File: src/rtl/traffic_light_seq_if.sv
// traffic_light_seq_if: demand/preempt inputs and lamp/status outputs of the sequencer
interface traffic_light_seq_if #(
  parameter int N_WAY = 4,
  parameter int IDX_W = $clog2(N_WAY)
);
  logic [N_WAY-1:0] demand;
  logic             skip_en;
  logic             preempt;
  logic [IDX_W-1:0] preempt_way;
  logic [N_WAY-1:0] grn;
  logic [N_WAY-1:0] ylw;
  logic [N_WAY-1:0] rd;
  logic [IDX_W-1:0] phase;
  logic [1:0]       state;
  modport master (
    output demand, skip_en, preempt, preempt_way,
    input  grn, ylw, rd, phase, state
  );
  modport slave (
    input  demand, skip_en, preempt, preempt_way,
    output grn, ylw, rd, phase, state
  );
endinterface

File: src/rtl/traffic_light_seq.sv
// traffic_light_seq: self-timed N-approach traffic-light sequencer with demand skipping and preemption
module traffic_light_seq #(
  parameter int N_WAY    = 4,
  parameter int IDX_W    = $clog2(N_WAY),
  parameter int CNT_W    = 8,
  parameter int GREEN_T  = 20,
  parameter int YELLOW_T = 4,
  parameter int ALLRED_T = 2
) (
  input logic              clk,
  input logic              reset,
  traffic_light_seq_if.slave bus
);
  typedef enum logic [1:0] {ALLRED = 2'b00, GREEN = 2'b01, YELLOW = 2'b10} state_e;
  state_e           state_q, state_d;
  logic [IDX_W-1:0] phase_q, phase_d;
  logic [CNT_W-1:0] timer_q, timer_d;
  logic [N_WAY-1:0] grn_q, grn_d, ylw_q, ylw_d, rd_q, rd_d;
  logic [IDX_W-1:0] inc_way, dmd_way, nxt_way, w;
  logic             pv, expired;
  assign pv      = bus.preempt && (int'(bus.preempt_way) < N_WAY);
  assign expired = (timer_q == '0);
  // next approach: valid preemption wins, else first demanding approach after the current one, else round-robin
  always_comb begin
    w       = '0;
    inc_way = (phase_q == IDX_W'(N_WAY - 1)) ? '0 : phase_q + 1'b1;
    dmd_way = inc_way;
    for (int k = N_WAY; k >= 1; k--) begin
      w = IDX_W'((int'(phase_q) + k) % N_WAY);
      dmd_way = bus.demand[w] ? w : dmd_way;
    end
    nxt_way = pv ? bus.preempt_way : (bus.skip_en ? dmd_way : inc_way);
  end
  // phase sequencing, timer reloads and lamp decode of the next state
  always_comb begin
    state_d = state_q;
    phase_d = phase_q;
    timer_d = timer_q - 1'b1;
    unique case (state_q)
      ALLRED: if (expired) begin
        state_d = GREEN;
        phase_d = nxt_way;
        timer_d = CNT_W'(GREEN_T - 1);
      end
      GREEN: if (pv && bus.preempt_way != phase_q) begin
        state_d = YELLOW;
        timer_d = CNT_W'(YELLOW_T - 1);
      end else if (pv) begin
        timer_d = CNT_W'(GREEN_T - 1);
      end else if (expired) begin
        state_d = YELLOW;
        timer_d = CNT_W'(YELLOW_T - 1);
      end
      YELLOW: if (expired) begin
        state_d = ALLRED;
        timer_d = CNT_W'(ALLRED_T - 1);
      end
      default: begin
        state_d = ALLRED;
        timer_d = CNT_W'(ALLRED_T - 1);
      end
    endcase
    grn_d = (state_d == GREEN)  ? N_WAY'(1) << phase_d : '0;
    ylw_d = (state_d == YELLOW) ? N_WAY'(1) << phase_d : '0;
    rd_d  = ~(grn_d | ylw_d);
  end
  // state, timer and registered lamp outputs; reset restarts from all-red before approach 0
  always_ff @(posedge clk or negedge reset) begin
    if (!reset) begin
      state_q <= ALLRED;
      phase_q <= IDX_W'(N_WAY - 1);
      timer_q <= CNT_W'(ALLRED_T - 1);
      grn_q   <= '0;
      ylw_q   <= '0;
      rd_q    <= '1;
    end else begin
      state_q <= state_d;
      phase_q <= phase_d;
      timer_q <= timer_d;
      grn_q   <= grn_d;
      ylw_q   <= ylw_d;
      rd_q    <= rd_d;
    end
  end
  assign bus.grn   = grn_q;
  assign bus.ylw   = ylw_q;
  assign bus.rd    = rd_q;
  assign bus.phase = phase_q;
  assign bus.state = state_q;
endmodule
File: src/flat_wrapper.sv
// flat-port wrapper written by rule: the top's interface ports become plain ports
module traffic_light_seq_flat 
#(
  parameter int N_WAY    = 4,
  parameter int IDX_W    = $clog2(N_WAY),
  parameter int CNT_W    = 8,
  parameter int GREEN_T  = 20,
  parameter int YELLOW_T = 4,
  parameter int ALLRED_T = 2
)
  (clk, reset, bus_demand, bus_skip_en, bus_preempt, bus_preempt_way, bus_grn, bus_ylw, bus_rd, bus_phase, bus_state);
  traffic_light_seq_if #(.N_WAY(N_WAY), .IDX_W(IDX_W)) bus_i ();
  input logic clk;
  input logic reset;
  input wire logic [$bits(bus_i.demand)-1:0] bus_demand;
  input wire logic [$bits(bus_i.skip_en)-1:0] bus_skip_en;
  input wire logic [$bits(bus_i.preempt)-1:0] bus_preempt;
  input wire logic [$bits(bus_i.preempt_way)-1:0] bus_preempt_way;
  output wire logic [$bits(bus_i.grn)-1:0] bus_grn;
  output wire logic [$bits(bus_i.ylw)-1:0] bus_ylw;
  output wire logic [$bits(bus_i.rd)-1:0] bus_rd;
  output wire logic [$bits(bus_i.phase)-1:0] bus_phase;
  output wire logic [$bits(bus_i.state)-1:0] bus_state;
  assign bus_i.demand = bus_demand;
  assign bus_i.skip_en = bus_skip_en;
  assign bus_i.preempt = bus_preempt;
  assign bus_i.preempt_way = bus_preempt_way;
  assign bus_grn = bus_i.grn;
  assign bus_ylw = bus_i.ylw;
  assign bus_rd = bus_i.rd;
  assign bus_phase = bus_i.phase;
  assign bus_state = bus_i.state;
  traffic_light_seq #(.N_WAY(N_WAY), .IDX_W(IDX_W), .CNT_W(CNT_W), .GREEN_T(GREEN_T), .YELLOW_T(YELLOW_T), .ALLRED_T(ALLRED_T)) u_core (.clk(clk), .reset(reset), .bus(bus_i));
endmodule
File: config.mk
export PLATFORM = ihp-sg13g2
export DESIGN_NAME = traffic_light_seq_flat
export DESIGN_NICKNAME = d
export VERILOG_FILES = /design/src/rtl/traffic_light_seq_if.sv /design/src/rtl/traffic_light_seq.sv /design/src/flat_wrapper.sv
export SDC_FILE = /design/constraint.sdc
export NUM_CORES = 1
export LEC_CHECK = 0
export BUFFER_PORTS_ARGS = -buffer_cell sg13g2_buf_2
export CAP_MARGIN = 10
export CORE_MARGIN = 22
export CORE_UTILIZATION = 59
export DETAILED_ROUTE_END_ITERATION = 10
export GPL_TIMING_DRIVEN = 0
export PLACE_DENSITY = 0.86
export SLEW_MARGIN = 20
export SYNTH_ARGS = -nofsm -noshare
export SYNTH_HDL_FRONTEND = slang
export SYNTH_SLANG_ARGS = --single-unit
File: constraint.sdc
create_clock -name clk -period 2.45 [get_ports clk]
set_input_delay 0.1225 -clock clk [delete_from_list [all_inputs] [get_ports clk]]
set_output_delay 0.1225 -clock clk [all_outputs]
set_load 0.1 [all_outputs]
==> results of run 1 <==
==> sequential cells by signal, indices dropped and copies added, names as in the netlist <==
register and cells:
u_core.bus.state 2, u_core.bus.ylw 4, u_core.bus.grn 4, u_core.bus.phase 2, u_core.bus.rd 4, u_core.timer_q 8
==> worst paths after layout <==
kind                       slack, ns                         from                           to  cells after the start
setup reg to reg                0.73  u_core.timer_q[0]$_DFF_PN1_   u_core.bus.rd[3]$_DFF_PN1_                      8
min in group asynchronous       0.23                        reset  u_core.timer_q[7]$_DFF_PN0_                      2
hold reg to reg                 0.30  u_core.timer_q[0]$_DFF_PN1_  u_core.timer_q[0]$_DFF_PN1_                      1
setup / recovery                0.73  u_core.timer_q[0]$_DFF_PN1_   u_core.bus.rd[3]$_DFF_PN1_                      8
hold / removal                  0.18                  bus_preempt  u_core.timer_q[1]$_DFF_PN0_                      3
max in group asynchronous       1.92                        reset  u_core.timer_q[1]$_DFF_PN0_                      3
==> cell families (layout without fill, tap and decap cells) <==
family,count (synthesis),in the layout
flops,24,24
xor+xnor,8,8
mux,4,4
buf+inv,18,57
simple gates,53,53
compound gates,27,27
==> metrics by stage <==
stage / hold slack, ns / total power, mW / worst slack (ns) / utilization [%] / cell area, µm²
floorplan: 0.2195 / 1.428 / 1.007 / - / 2295
global placement: 0.2771 / 1.559 / 0.9867 / 67.35 / 2522
detailed placement: 0.2867 / 1.604 / 0.7490 / 69.09 / 2587
CTS: 0.1624 / 1.717 / 0.7152 / 70.30 / 2633
global route: 0.1538 / 1.798 / 0.6314 / 70.30 / 2633
finish: 0.1791 / 1.708 / 0.7301 / 70.30 / 2633
==> per-layer routing <==
layer / global-route usage, % / part of all wire (%) / routed length (µm) / up-vias
Metal3: 7.571 / 42 / 1673 / 23
Metal5: 0 / 0 / 0 / -
Metal2: 14.74 / 56 / 2239 / 481
Metal1: - / - / - / 549
Metal4: 0.1332 / 2.6 / 106 / 0
==> power breakdown <==
| group | switching (mW) | internal (mW) |
|---|---|---|
| sequential | 0.0513 | 0.717 |
| combinational | 0.552 | 0.274 |
| clock | 0.0724 | 0.0408 |
| total | 0.676 | 1.03 |
==> layout make-up <==
cell class,instances,area [µm²],area share [%]
flip-flops and latches,24,1176,44.66
multi-input cells,92,958.0,36.39
repair buffers,34,292.1,11.10
plain buffers,6,96.16,3.653
inverters,12,65.32,2.481
clock buffers,5,45.36,1.723
==> worst register-to-register path: stages (launching register included) <==
cell and delay [ns]:
dfrbpq_1 0.23, nor2b_2 0.18, nand4_1 0.30, nor4_2 0.18
mux2_1 0.20, mux2_2 0.16, buf_8 0.09, buf_1 0.12
nor3_1 0.12
==> cells in the final DEF, fill, tap and decap left out, drive strengths merged <==
master	count
nand2	12
nand3	1
nor3	4
nor4	2
a22oi	1
nor2b	3
and2	1
nand4	2
and3	7
xor2	4
xnor2	4
o21ai	16
and4	1
a21oi	7
nand2b	6
or2	2
inv	12
a221oi	3
mux2	4
dfrbpq	24
buf	45
nor2	12
==> cell usage after synthesis <==
library cell | number | area (µm²)
xor2_1 | 4 | 58.06
nor2b_1 | 2 | 18.14
nor4_1 | 1 | 10.89
or2_1 | 2 | 18.14
and4_2 | 1 | 16.33
and2_1 | 1 | 9.072
nor3_2 | 1 | 16.33
inv_1 | 12 | 65.32
buf_8 | 3 | 70.76
nand3_1 | 1 | 9.072
and3_1 | 7 | 88.91
buf_2 | 2 | 18.14
nor2b_2 | 1 | 12.70
xnor2_1 | 4 | 58.06
a22oi_1 | 1 | 10.85
o21ai_1 | 16 | 145.2
nand2b_1 | 6 | 54.43
dfrbpq_1 | 24 | 1176
nor3_1 | 3 | 27.22
nand4_1 | 2 | 21.77
mux2_1 | 2 | 36.29
nand2_1 | 12 | 87.09
a21oi_1 | 7 | 63.50
a221oi_1 | 3 | 43.55
nor2_1 | 11 | 79.83
nor2_2 | 1 | 10.89
mux2_2 | 2 | 39.92
buf_1 | 1 | 7.258
nor4_2 | 1 | 21.77
==> results.txt, run 1 <==
* Status: completed
- The number of placed instances, taps included, is 168.
- After detailed routing, the total wire length is 4.019 mm.
- After filler insertion, the fill cell instance count of the layout stands at 180.
- The floorplan step defined a die boundary enclosing 0.01131 mm².
- Max-cap violations in this run came to 0.
* Normalized max-slew margin: between 80% and 90%
- Setup CP Type: register to register
- Fin crit period: 1.720 ns
* TritonCTS sink count: 24
- Worst IR drop on VDD: 0.003696 V
* Clock latency at the later pin of the worst-skew pair: 0.20 ns
- For the pin with the worst max-slew slack, the measured transition is 0.3129 ns.
- Summing the areas of all compound-gate instances in the mapped netlist gives 11.46% of the synthesized area.
- Compared with the post-synthesis result, the final layout area differs by 14.70%.
- Core Region: 0.003745 mm²
* Post-synthesis instance total: 134
- Syn_nets: 144
* Worst-path clk slew: ~0.06 ns
- Number of vias after detailed routing: 1053
- The worst setup path is launched from a register.
- Initial antenna violation count: 0
- Broken down by cell family, the worst path's largest delay share belongs to simple AND/OR/NAND/NOR gates.
- Mux share of post-synthesis cell area: 3.320%
- The wire-length estimate of the detail-placed layout is 3.238 mm.
- The final-report hold violation count is 0.
- The synthesized netlist devotes 5.059% of its cell area to XOR and XNOR gates.
- The H-tree was split into 2 levels.
- Summed over all cells, the static leakage comes to 84.72 nW.
- Type of the tightest min-delay check: input pin to register
* Die extent in y: 106.4 µm
- Pins over their fanout limit: 0
* Tot GR Track Use: 5.359%
* Accumulated negative setup slack: 0 ns
- Library cell contributing the largest single delay on the critical path: nand4_1
- CTS placed an instance of buf_2 at the clock tree root.
* Crit path DAT: 1.78 ns
* Pre-Repair DR Iteration Count: 4
- The die is 106.4 µm wide.
- The via count of the first global-routing pass is 1106.
- Antenna diode count: 0
* Starting density of the core: between 60 and 70%
* Average routed wire per standard cell: roughly 23 µm
* First-pass GRT wire length: about 6.5 mm
* Drc violations: 0
* TritonCTS clock tree: done
- In this run the remaining antenna-violating nets after routing total 0.
- The net count of the finished layout is 185.
* Io pins: 26
* Combinational family with the most area after synthesis: simple AND/OR/NAND/NOR gates
* Quantity of hold-fixing buffers added after cts: 0
* Yosys reg bits: 24
- For this run, the number of Yosys warnings is 1.
- For this run, the number of standard cells in the final layout without fillers is approximately 170.
- Post-Synthesis Mean Instance Area: 17.13 µm²
- Final Wtd Congestion: 0.5460
* First DRT Iteration DRCs: 66
- Pin count of the biggest net entering global routing: 9
- After clock tree synthesis, the setup repair step added 0 buffers.
- Max Clk Rate: 581.4 MHz
* Well-Tap Cells: 0
- Along the worst path, the maximum fanout reaches 8.
- Gates resized, CTS repair: 0
- Setup violations remaining at the end of the flow were counted as 0.
* Simple-Gate Fraction of Synth Area: 21.90%
- Required @ worst endpoint: 2.51 ns
- The worst setup path is captured at a register.
* Period utilization: a little over two thirds
- The number of buffers and inverters on the critical path is 2.
- The count of buffers added on input and output ports is 25.
- In this run the power density over the cells is 648.7 mW/mm².
* Average via count per standard cell: approximately 6
- Final worst clock skew: around 0.011 ns
- The max-slew violation total from the final report was 0.
- The post-route netlist has between 20 and 25% of its cells at a drive strength greater than 1.
* Gr ovfl total: 0
- Number of rows in the core area: 16
* Critical-path cell list: nor2b_2 -> nand4_1 -> nor4_2 -> mux2_1 -> mux2_2 -> buf_8 -> buf_1 -> nor3_1
- Post-synthesis sequential area ratio: 51.23%
* Delay contributed by the slowest stage of the critical path: approximately 0.3 ns
- In this run, CTS created clock tree buffers numbering 5.
- Number of distinct library cells after synthesis: 29
* CTS max path bufs: 2
- Cell area after technology mapping: 0.002295 mm²
- RSZ-0062 raised after global routing: no
No activity file was read; power rests on OpenSTA's default activity.
==> run 2, diff against run 1 <==
--- a/config.mk
+++ b/config.mk
@@ -5,13 +5,14 @@
 export SDC_FILE = /design/constraint.sdc
 export NUM_CORES = 1
 export LEC_CHECK = 0
+export ABC_AREA = 1
 export BUFFER_PORTS_ARGS = -buffer_cell sg13g2_buf_2
 export CAP_MARGIN = 10
 export CORE_MARGIN = 22
-export CORE_UTILIZATION = 59
+export CORE_UTILIZATION = 55
 export DETAILED_ROUTE_END_ITERATION = 10
 export GPL_TIMING_DRIVEN = 0
-export PLACE_DENSITY = 0.86
+export PLACE_DENSITY = 0.81
 export SLEW_MARGIN = 20
 export SYNTH_ARGS = -nofsm -noshare
 export SYNTH_HDL_FRONTEND = slang
==> constraint.sdc (replaced) <==
create_clock -name clk -period 1.6 [get_ports clk]
set_input_delay 0.08 -clock clk [delete_from_list [all_inputs] [get_ports clk]]
set_output_delay 0.08 -clock clk [all_outputs]
set_load 0.1 [all_outputs]
==> run 2 against run 1 <==
  * Via count rose by 11%
  * Largest cell class unchanged
  * Register-to-register slack worse by 0.62 ns
  * Final cell count up 23%
  * Total power grew 55%
==> results.txt, run 2 <==
* Average via count per standard cell: between 5 and 6
- The initial utilization of the core area, before any placement, comes to roughly 60%.
- STA classifies the critical path startpoint as a register.
- Pins over their fanout limit: 0
- Entering global routing, the biggest net connects 9 pins.
* Average routed wire per standard cell: 20.31 µm
* Share of cells above drive strength 1: 23.47%
* Register name with the most flops: u_core.timer_q
- The min-delay analysis places its worst path in the category input pin to register.
* Number of max-slew violations in the final report: 0
- The worst-case IR drop observed on VDD is 0.007281 V.
- Synthesis inferred 24 register bits.
- The run finished with clean final reports.
- Top_reg_cell synth: dfrbpq_1
- Summed over all cells, the static leakage comes to 83.92 nW.
* Fraction of the mapped netlist area in compound gates: 7.945%
* Vias in the first global route: 1136
* Mux share of post-synthesis cell area: 0%
- Number of vias after detailed routing: 1167
* Most common library cell in the layout ignoring fill and taps: nand2_1
* Final worst clock skew: 0.005629 ns
* Largest fanout on the critical path: 8
- Normalized max-slew margin: 90.97%
* Number of rows in the core area: 16
- Area share of xor/xnor cells in the synthesized design: 3.147%
- The number of antenna diodes in the final layout is 0.
* TritonCTS sink count: 24
* H-tree level count: 2
- The tool flagged a number of max-cap violations equal to 0.
* Initial antenna violation count: 0
- The die is ~110 µm wide.
* Final core occ: 70.80%
- Leading cell types by total area after synthesis: dfrbpq_1 51%, nand2_1 14%, nor2_1 6.6%
* Clock latency at the later pin of the worst-skew pair: 0.20 ns
- Worst setup EP type: register
- The library cells used most frequently in the layout, excluding fill and tap cells, are 41 x nand2_1, 32 x buf_2, 23 x inv_1, 23 x dfrbpq_1, 21 x nor2_1.
- The cell sitting at the root of the clock tree is a buf_2.
* Hold Slack: 0.09989 ns
- The register with the most flip-flops in the layout has 8 of them.
* Number of nets with antenna violations after detailed routing: 0
- Dividing total power by cell area gives a power density of 960.1 mW/mm².
* Syn_nets: 173
* Final Wtd Congestion: 0.4865
- DRT Metal2 WL: 2.667 mm
* RSZ-0062 raised after global routing: yes
- The die covers 0.01183 mm².
- After floorplanning, the core was sized to cover around 0.0039 mm².
- Cell taking the most area after synthesis: dfrbpq_1
- After clock tree synthesis, the clock-pin slew on the worst setup and hold paths is 0.07 ns.
- Wire segments on Metal4 add up to 147 µm in the final route.
- The die is 108.8 µm tall.
* Layout net count: 225
- In the detailed route, the total length drawn on Metal3 is about 1.5 mm.
- Summed over all layers, the routed wires come to 4.327 mm.
* Cell area after technology mapping: 0.002306 mm²
- Hold repair after CTS inserted 0 buffers.
- Accumulated negative setup slack: 0 ns
- The first detailed-routing pass ran for 4 iterations.
* Period utilization: between 90% and 100%
- At the pin with the least slew margin, the transition time is ~0.23 ns.
- Tot GR Track Use: 5.329%
- Synthesis produced 163 cells.
- Number of distinct library cells after synthesis: 22
- The critical path in this run is classified as register to register.
- Post-Synthesis Mean Instance Area: around 14 µm²
- Top post-synthesis cells by count: 43 x nand2_1, 24 x dfrbpq_1, 23 x inv_1
* Fraction of post-synthesis cell area in the top cell type by area: 50.98%
- During placement, the flow inserted port buffers numbering 25.
- TritonCTS built the clock tree.
* First DRT Iteration DRCs: 107
* Crit path DAT: 1.57 ns
- First-pass GRT wire length: ~7 mm
- For this run, the number of Yosys warnings is 1.
* Setup violations, final: 0
* Detailed placement HPWL: around 3.5 mm
- Total power for the finished layout comes to 2.644 mW.
- Static timing analysis puts the maximum clock frequency at 670.5 MHz.
- Combinational family with the most area after synthesis: simple AND/OR/NAND/NOR gates
- After detailed routing, the number of remaining DRC violations is 0.
- Sequential cells were found to cover 50.98% of the synthesized design area.
- Gr ovfl total: 0
- Data on the critical path is required at its endpoint by 1.68 ns.
- Io pins: 26
* Most instantiated library cell after synthesis: nand2_1
* Area overhead of the layout relative to synthesis: 19.43%
* Final hold violation count: 0
* CTS Buf Count: 5
* CTS max path bufs: 2
* Simple-Gate Fraction of Synth Area: 30.37%
- Fin crit period: 1.492 ns
* Well-Tap Cells: 0
[run 2: cell count changes after synthesis, moves of 3 or more]
cell	delta
inv_1	+11
a21oi_1	+6
nand2b_1	-5
and3_1	-7
o21ai_1	-10
nand2_2	+4
buf_8	-3
nor2_1	+10
nand3_1	+6
nand2_1	+31
a221oi_1	-3
[run 2: metal layers]
layer	GRT usage [%]	share of wire [%]	vias to the layer above
Metal1	-	-	622
Metal2	15.38	62	509
Metal3	7.043	35	36
Metal4	0	3.4	0
Metal5	0	0	-
[run 2: report_power, final]
group	internal [mW]	switching, mW
Clock	0.0626	0.119
Combinational	0.402	0.909
Sequential	1.09	0.0648
Total	1.55	1.09
[run 2: cell families (layout without fill, tap and decap cells)]
kind of cell,Yosys count,in the layout
compound gates,20,20
buf+inv,27,77
flops,24,24
simple gates,87,87
xor+xnor,5,5
[run 2: timing repair]
item / 4_1_cts / 5_1_grt
pin swaps: 2 / 8
setup endpoints to repair: 8 / 14
setup buffers: 3 / 10
resized for setup: 0 / 8
[run 2: layout make-up]
| type | instances | area (µm²) |
|---|---|---|
| Sequential cell | 24 | 1178 |
| Timing Repair Buffer | 45 | 388.3 |
| Buffer | 3 | 38.10 |
| Clock buffer | 5 | 45.36 |
| Inverter | 24 | 136.1 |
| Fill cell | 199 | 1136 |
| Multi-Input combinational cell | 112 | 968.9 |
[run 2: metrics by stage]
stage          std cells  cell area [µm²]  worst slack, ns
5_1_grt              213             2754         -0.05119
2_1_floorplan        163             2306           0.1692
4_1_cts              203             2653          0.04814
3_5_place_dp         195             2584         -0.04585
6_report             213             2754           0.1085
3_3_place_gp         188             2533           0.1283
[run 2: critical path: stages, from the launching register on]
cell      delay (ns)
dfrbpq_2        0.22
inv_4           0.03
nor3_2          0.13
nand3b_1        0.14
nor2_2          0.10
nand2_2         0.08
nor2_2          0.07
buf_1           0.09
nand2_1         0.05
nand2_1         0.06
inv_1           0.04
a22oi_1         0.08
buf_4           0.11
buf_4           0.11
a21oi_1         0.07
[run 2: path summary, 6_finish.rpt]
| check | startpoint | to | slack (ns) | cells past startpoint |
|---|---|---|---|---|
| worst min-delay path | bus_preempt | u_core.timer_q[1]$_DFF_PN0_ | 0.1 | 3 |
| max in group asynchronous | reset | u_core.bus.phase[1]$_DFF_PN1_ | 1.09 | 3 |
| worst max-delay path | u_core.timer_q[0]$_DFF_PN1_ | u_core.bus.rd[0]$_DFF_PN1_ | 0.11 | 14 |
| min in group asynchronous | reset | u_core.timer_q[7]$_DFF_PN0_ | 0.21 | 2 |
| worst min register to register | u_core.timer_q[7]$_DFF_PN0_ | u_core.timer_q[7]$_DFF_PN0_ | 0.31 | 2 |
| worst max register to register | u_core.timer_q[0]$_DFF_PN1_ | u_core.bus.rd[0]$_DFF_PN1_ | 0.11 | 14 |
==> run 3, diff against run 2 <==
--- a/config.mk
+++ b/config.mk
@@ -11,8 +11,7 @@
 export CORE_MARGIN = 22
 export CORE_UTILIZATION = 55
 export DETAILED_ROUTE_END_ITERATION = 10
-export GPL_TIMING_DRIVEN = 0
-export PLACE_DENSITY = 0.81
+export PLACE_DENSITY = 0.93
 export SLEW_MARGIN = 20
 export SYNTH_ARGS = -nofsm -noshare
 export SYNTH_HDL_FRONTEND = slang
==> run 3 against run 2 <==
  * Clock power decreased by 3%
  * Setup slack improved by 0.015 ns
  * Final cell count shrank 3.8%
  * Combinational power is 8% lower
  * Critical path depth down 2
  * Critical path type unchanged
  * Critical endpoint is now u_core.bus.grn[0]$_DFF_PN0_
  * Largest power group unchanged
==> results.txt, run 3 (synthesized netlist as in run 2, its figures left out) <==
- Status: completed
- Max Clk Rate: 677.1 MHz
- For the pin with the worst max-slew slack, the measured transition is 0.2314 ns.
- From left edge to right edge, the die measures ~110 µm.
- Fin crit period: around 1.5 ns
- Root Buffer Master: buf_2
* Delay contributed by the slowest stage of the critical path: 0.21 ns
* Setup violations, final: 0
* Critical-path cell list: inv_4 -> nor3_2 -> nand3b_1 -> nor2_2 -> nand2_2 -> nor2_2 -> nand2_2 -> nor2b_1 -> nand2_1 -> nand2_2 -> nand3_1 -> nor2_1
- The register with the most flip-flops in the layout has 8 of them.
* Normalized max-slew margin: 90.77%
* Finished layout cell area: 0.002658 mm²
- Number of rows in the core area: 16
- Among all stages on the critical path, the largest delay is contributed by dfrbpq_2.
- Share of cells above drive strength 1: 21.46%
- R2r startpoint: u_core.timer_q[0]$_DFF_PN1_
- The first global-routing pass estimated 6.451 mm of wire.
* Largest fanout on the critical path: 5
- Ranked by flip-flop count, first place goes to u_core.timer_q.
- Among cell families on the critical path, the largest total delay comes from simple AND/OR/NAND/NOR gates.
- Vias in the first global route: 1061
- Average via count per standard cell: approximately 5.6
- The repair_antennas step left the layout with diodes totalling 0.
* Quantity of hold-fixing buffers added after cts: 0
- The number of max-fanout violations in the final report was 0.
- The worst path uses 92.31% of the clock period.
- Most common library cell in the layout ignoring fill and taps: nand2_1
- CTS Buf Count: 5
- Leaving out fill and tap cells, the most frequent cells in the layout are 42 x nand2_1, 32 x buf_2, 23 x inv_1, 23 x dfrbpq_1, 21 x nor2_1.
- VDD sags by at most 0.01631 V.
* Crit path DAT: 1.55 ns
- The first detailed-routing pass took 4 iterations.
- For this configuration, the core starts out at a cell density of 59.28%.
* Number of nets with antenna violations after detailed routing: 0
- Summed over all cells, the static leakage comes to 90.25 nW.
- Area after detailed placement: 0.002538 mm²
* Capture instance of the worst register-to-register path: u_core.bus.grn[0]$_DFF_PN0_
* Detailed placement HPWL: between 3 and 4 mm
- The number of cells on the worst reg-to-reg path is 12.
- Summing internal, switching and leakage power gives 2.560 mW.
- STA puts the critical path data required time at 1.67 ns.
- Final worst clock skew: 0.004091 ns
* Maximum Capacitance Violations: 0
* Final hold violation count: 0
- Worst setup EP type: register
- Power per cell area: 963.3 mW/mm²
- Clock-pin slew was measured on the worst setup and hold paths at about 0.07 ns.
* CP bufs+invs: 1
* Number of max-slew violations in the final report: 0
* TritonCTS sink count: 24
- Well-Tap Cells: 0
* Area overhead of the layout relative to synthesis: 15.26%
- The number of antenna violations at the first check in global routing came to 0.
* Drc violations: 0
- Global routing consumed, over all layers together, 4.788% of the routing resources.
- Number of vias after detailed routing: 1139
* Average routed wire per standard cell: 20.18 µm
- TritonCTS built the clock tree.
- The tightest min-delay check is of the input pin to asynchronous set/reset pin type.
- Io pins: 26
- H-tree level count: 2
* Pin count of the biggest net entering global routing: 9
- The floorplan step defined a die boundary enclosing between 0.01 and 0.015 mm².
* CP most frequent cell: nand2_2
* Die extent in y: 108.8 µm
- CTS max path bufs: 2
* Core Region: 0.003890 mm²
- The final layout contains 217 nets.
- The clock reaches the later pin of the worst-skew pair after 0.20 ns.
- Gr ovfl total: 0
* Type of element launching the critical path: register
- Count of buffers inserted at the top-level ports: 25
* Aggregate routed wire length: about 4.1 mm
- Fill cells in the final layout number ~200.
- Setup slack on the worst reg-to-reg path comes out at 0.12 ns.
* Setup CP Type: register to register
- Routability-driven placement finished with a final weighted congestion of roughly 0.5.
- The first routing iteration left 60 violations.
[run 3: final cells by class]
type                       count  area [µm²]  share of cell area [%]
clock buffer                   5       45.36                   1.706
inverter                      24       136.1                   5.119
sequential                    24        1178                   44.30
timing repair buffer          40       339.3                   12.76
multi-input combinational    112       959.8                   36.11
[run 3: worst max-delay path by stage]
stage / slack, ns / start / end / cells after the start
6_report: 0.12 / u_core.timer_q[0]$_DFF_PN1_ / u_core.bus.grn[0]$_DFF_PN0_ / 12
5_1_grt: -0.005 / u_core.timer_q[0]$_DFF_PN1_ / u_core.bus.ylw[2]$_DFF_PN0_ / 11
4_1_cts: 0.04 / u_core.timer_q[0]$_DFF_PN1_ / u_core.bus.rd[3]$_DFF_PN1_ / 12
3_5_place_dp: 0.01 / u_core.timer_q[0]$_DFF_PN1_ / u_core.bus.rd[3]$_DFF_PN1_ / 12
3_3_place_gp: 0.15 / u_core.timer_q[0]$_DFF_PN1_ / u_core.bus.rd[1]$_DFF_PN1_ / 12
2_1_floorplan: 0.17 / u_core.bus.phase[0]$_DFF_PN1_ / u_core.bus.rd[1]$_DFF_PN1_ / 13
[run 3: repair_timing]
action,4_1_cts,5_1_grt
endpoints found under the setup margin,4,12
setup buffers,1,8
pin swaps,1,5
resized for setup,0,4
[run 3: through the flow]
stage	util, %	std cells	hold WS, ns	setup slack [ns]	setup TNS (ns)
after floorplan	-	163	0.1770	0.1692	0
after global placement	65.25	191	0.2783	0.1455	0
after detailed placement	65.25	191	0.2860	0.01036	0
after CTS	66.60	197	0.08628	0.03677	0
after global routing	68.33	205	0.07426	-0.004566	-0.006774
final	68.33	205	0.08895	0.1230	0
[run 3: power breakdown]
group | internal [mW] | switching, mW | total [mW]
clock | 0.0625 | 0.115 | 0.177
sequential | 1.09 | 0.0866 | 1.17
combinational | 0.346 | 0.863 | 1.21
total | 1.50 | 1.06 | 2.56
[run 3: layer usage]
metal	wire [µm]	GRT usage, %
Metal5	0	0
Metal4	168	0
Metal3	1390	5.998
Metal2	2577	14.26
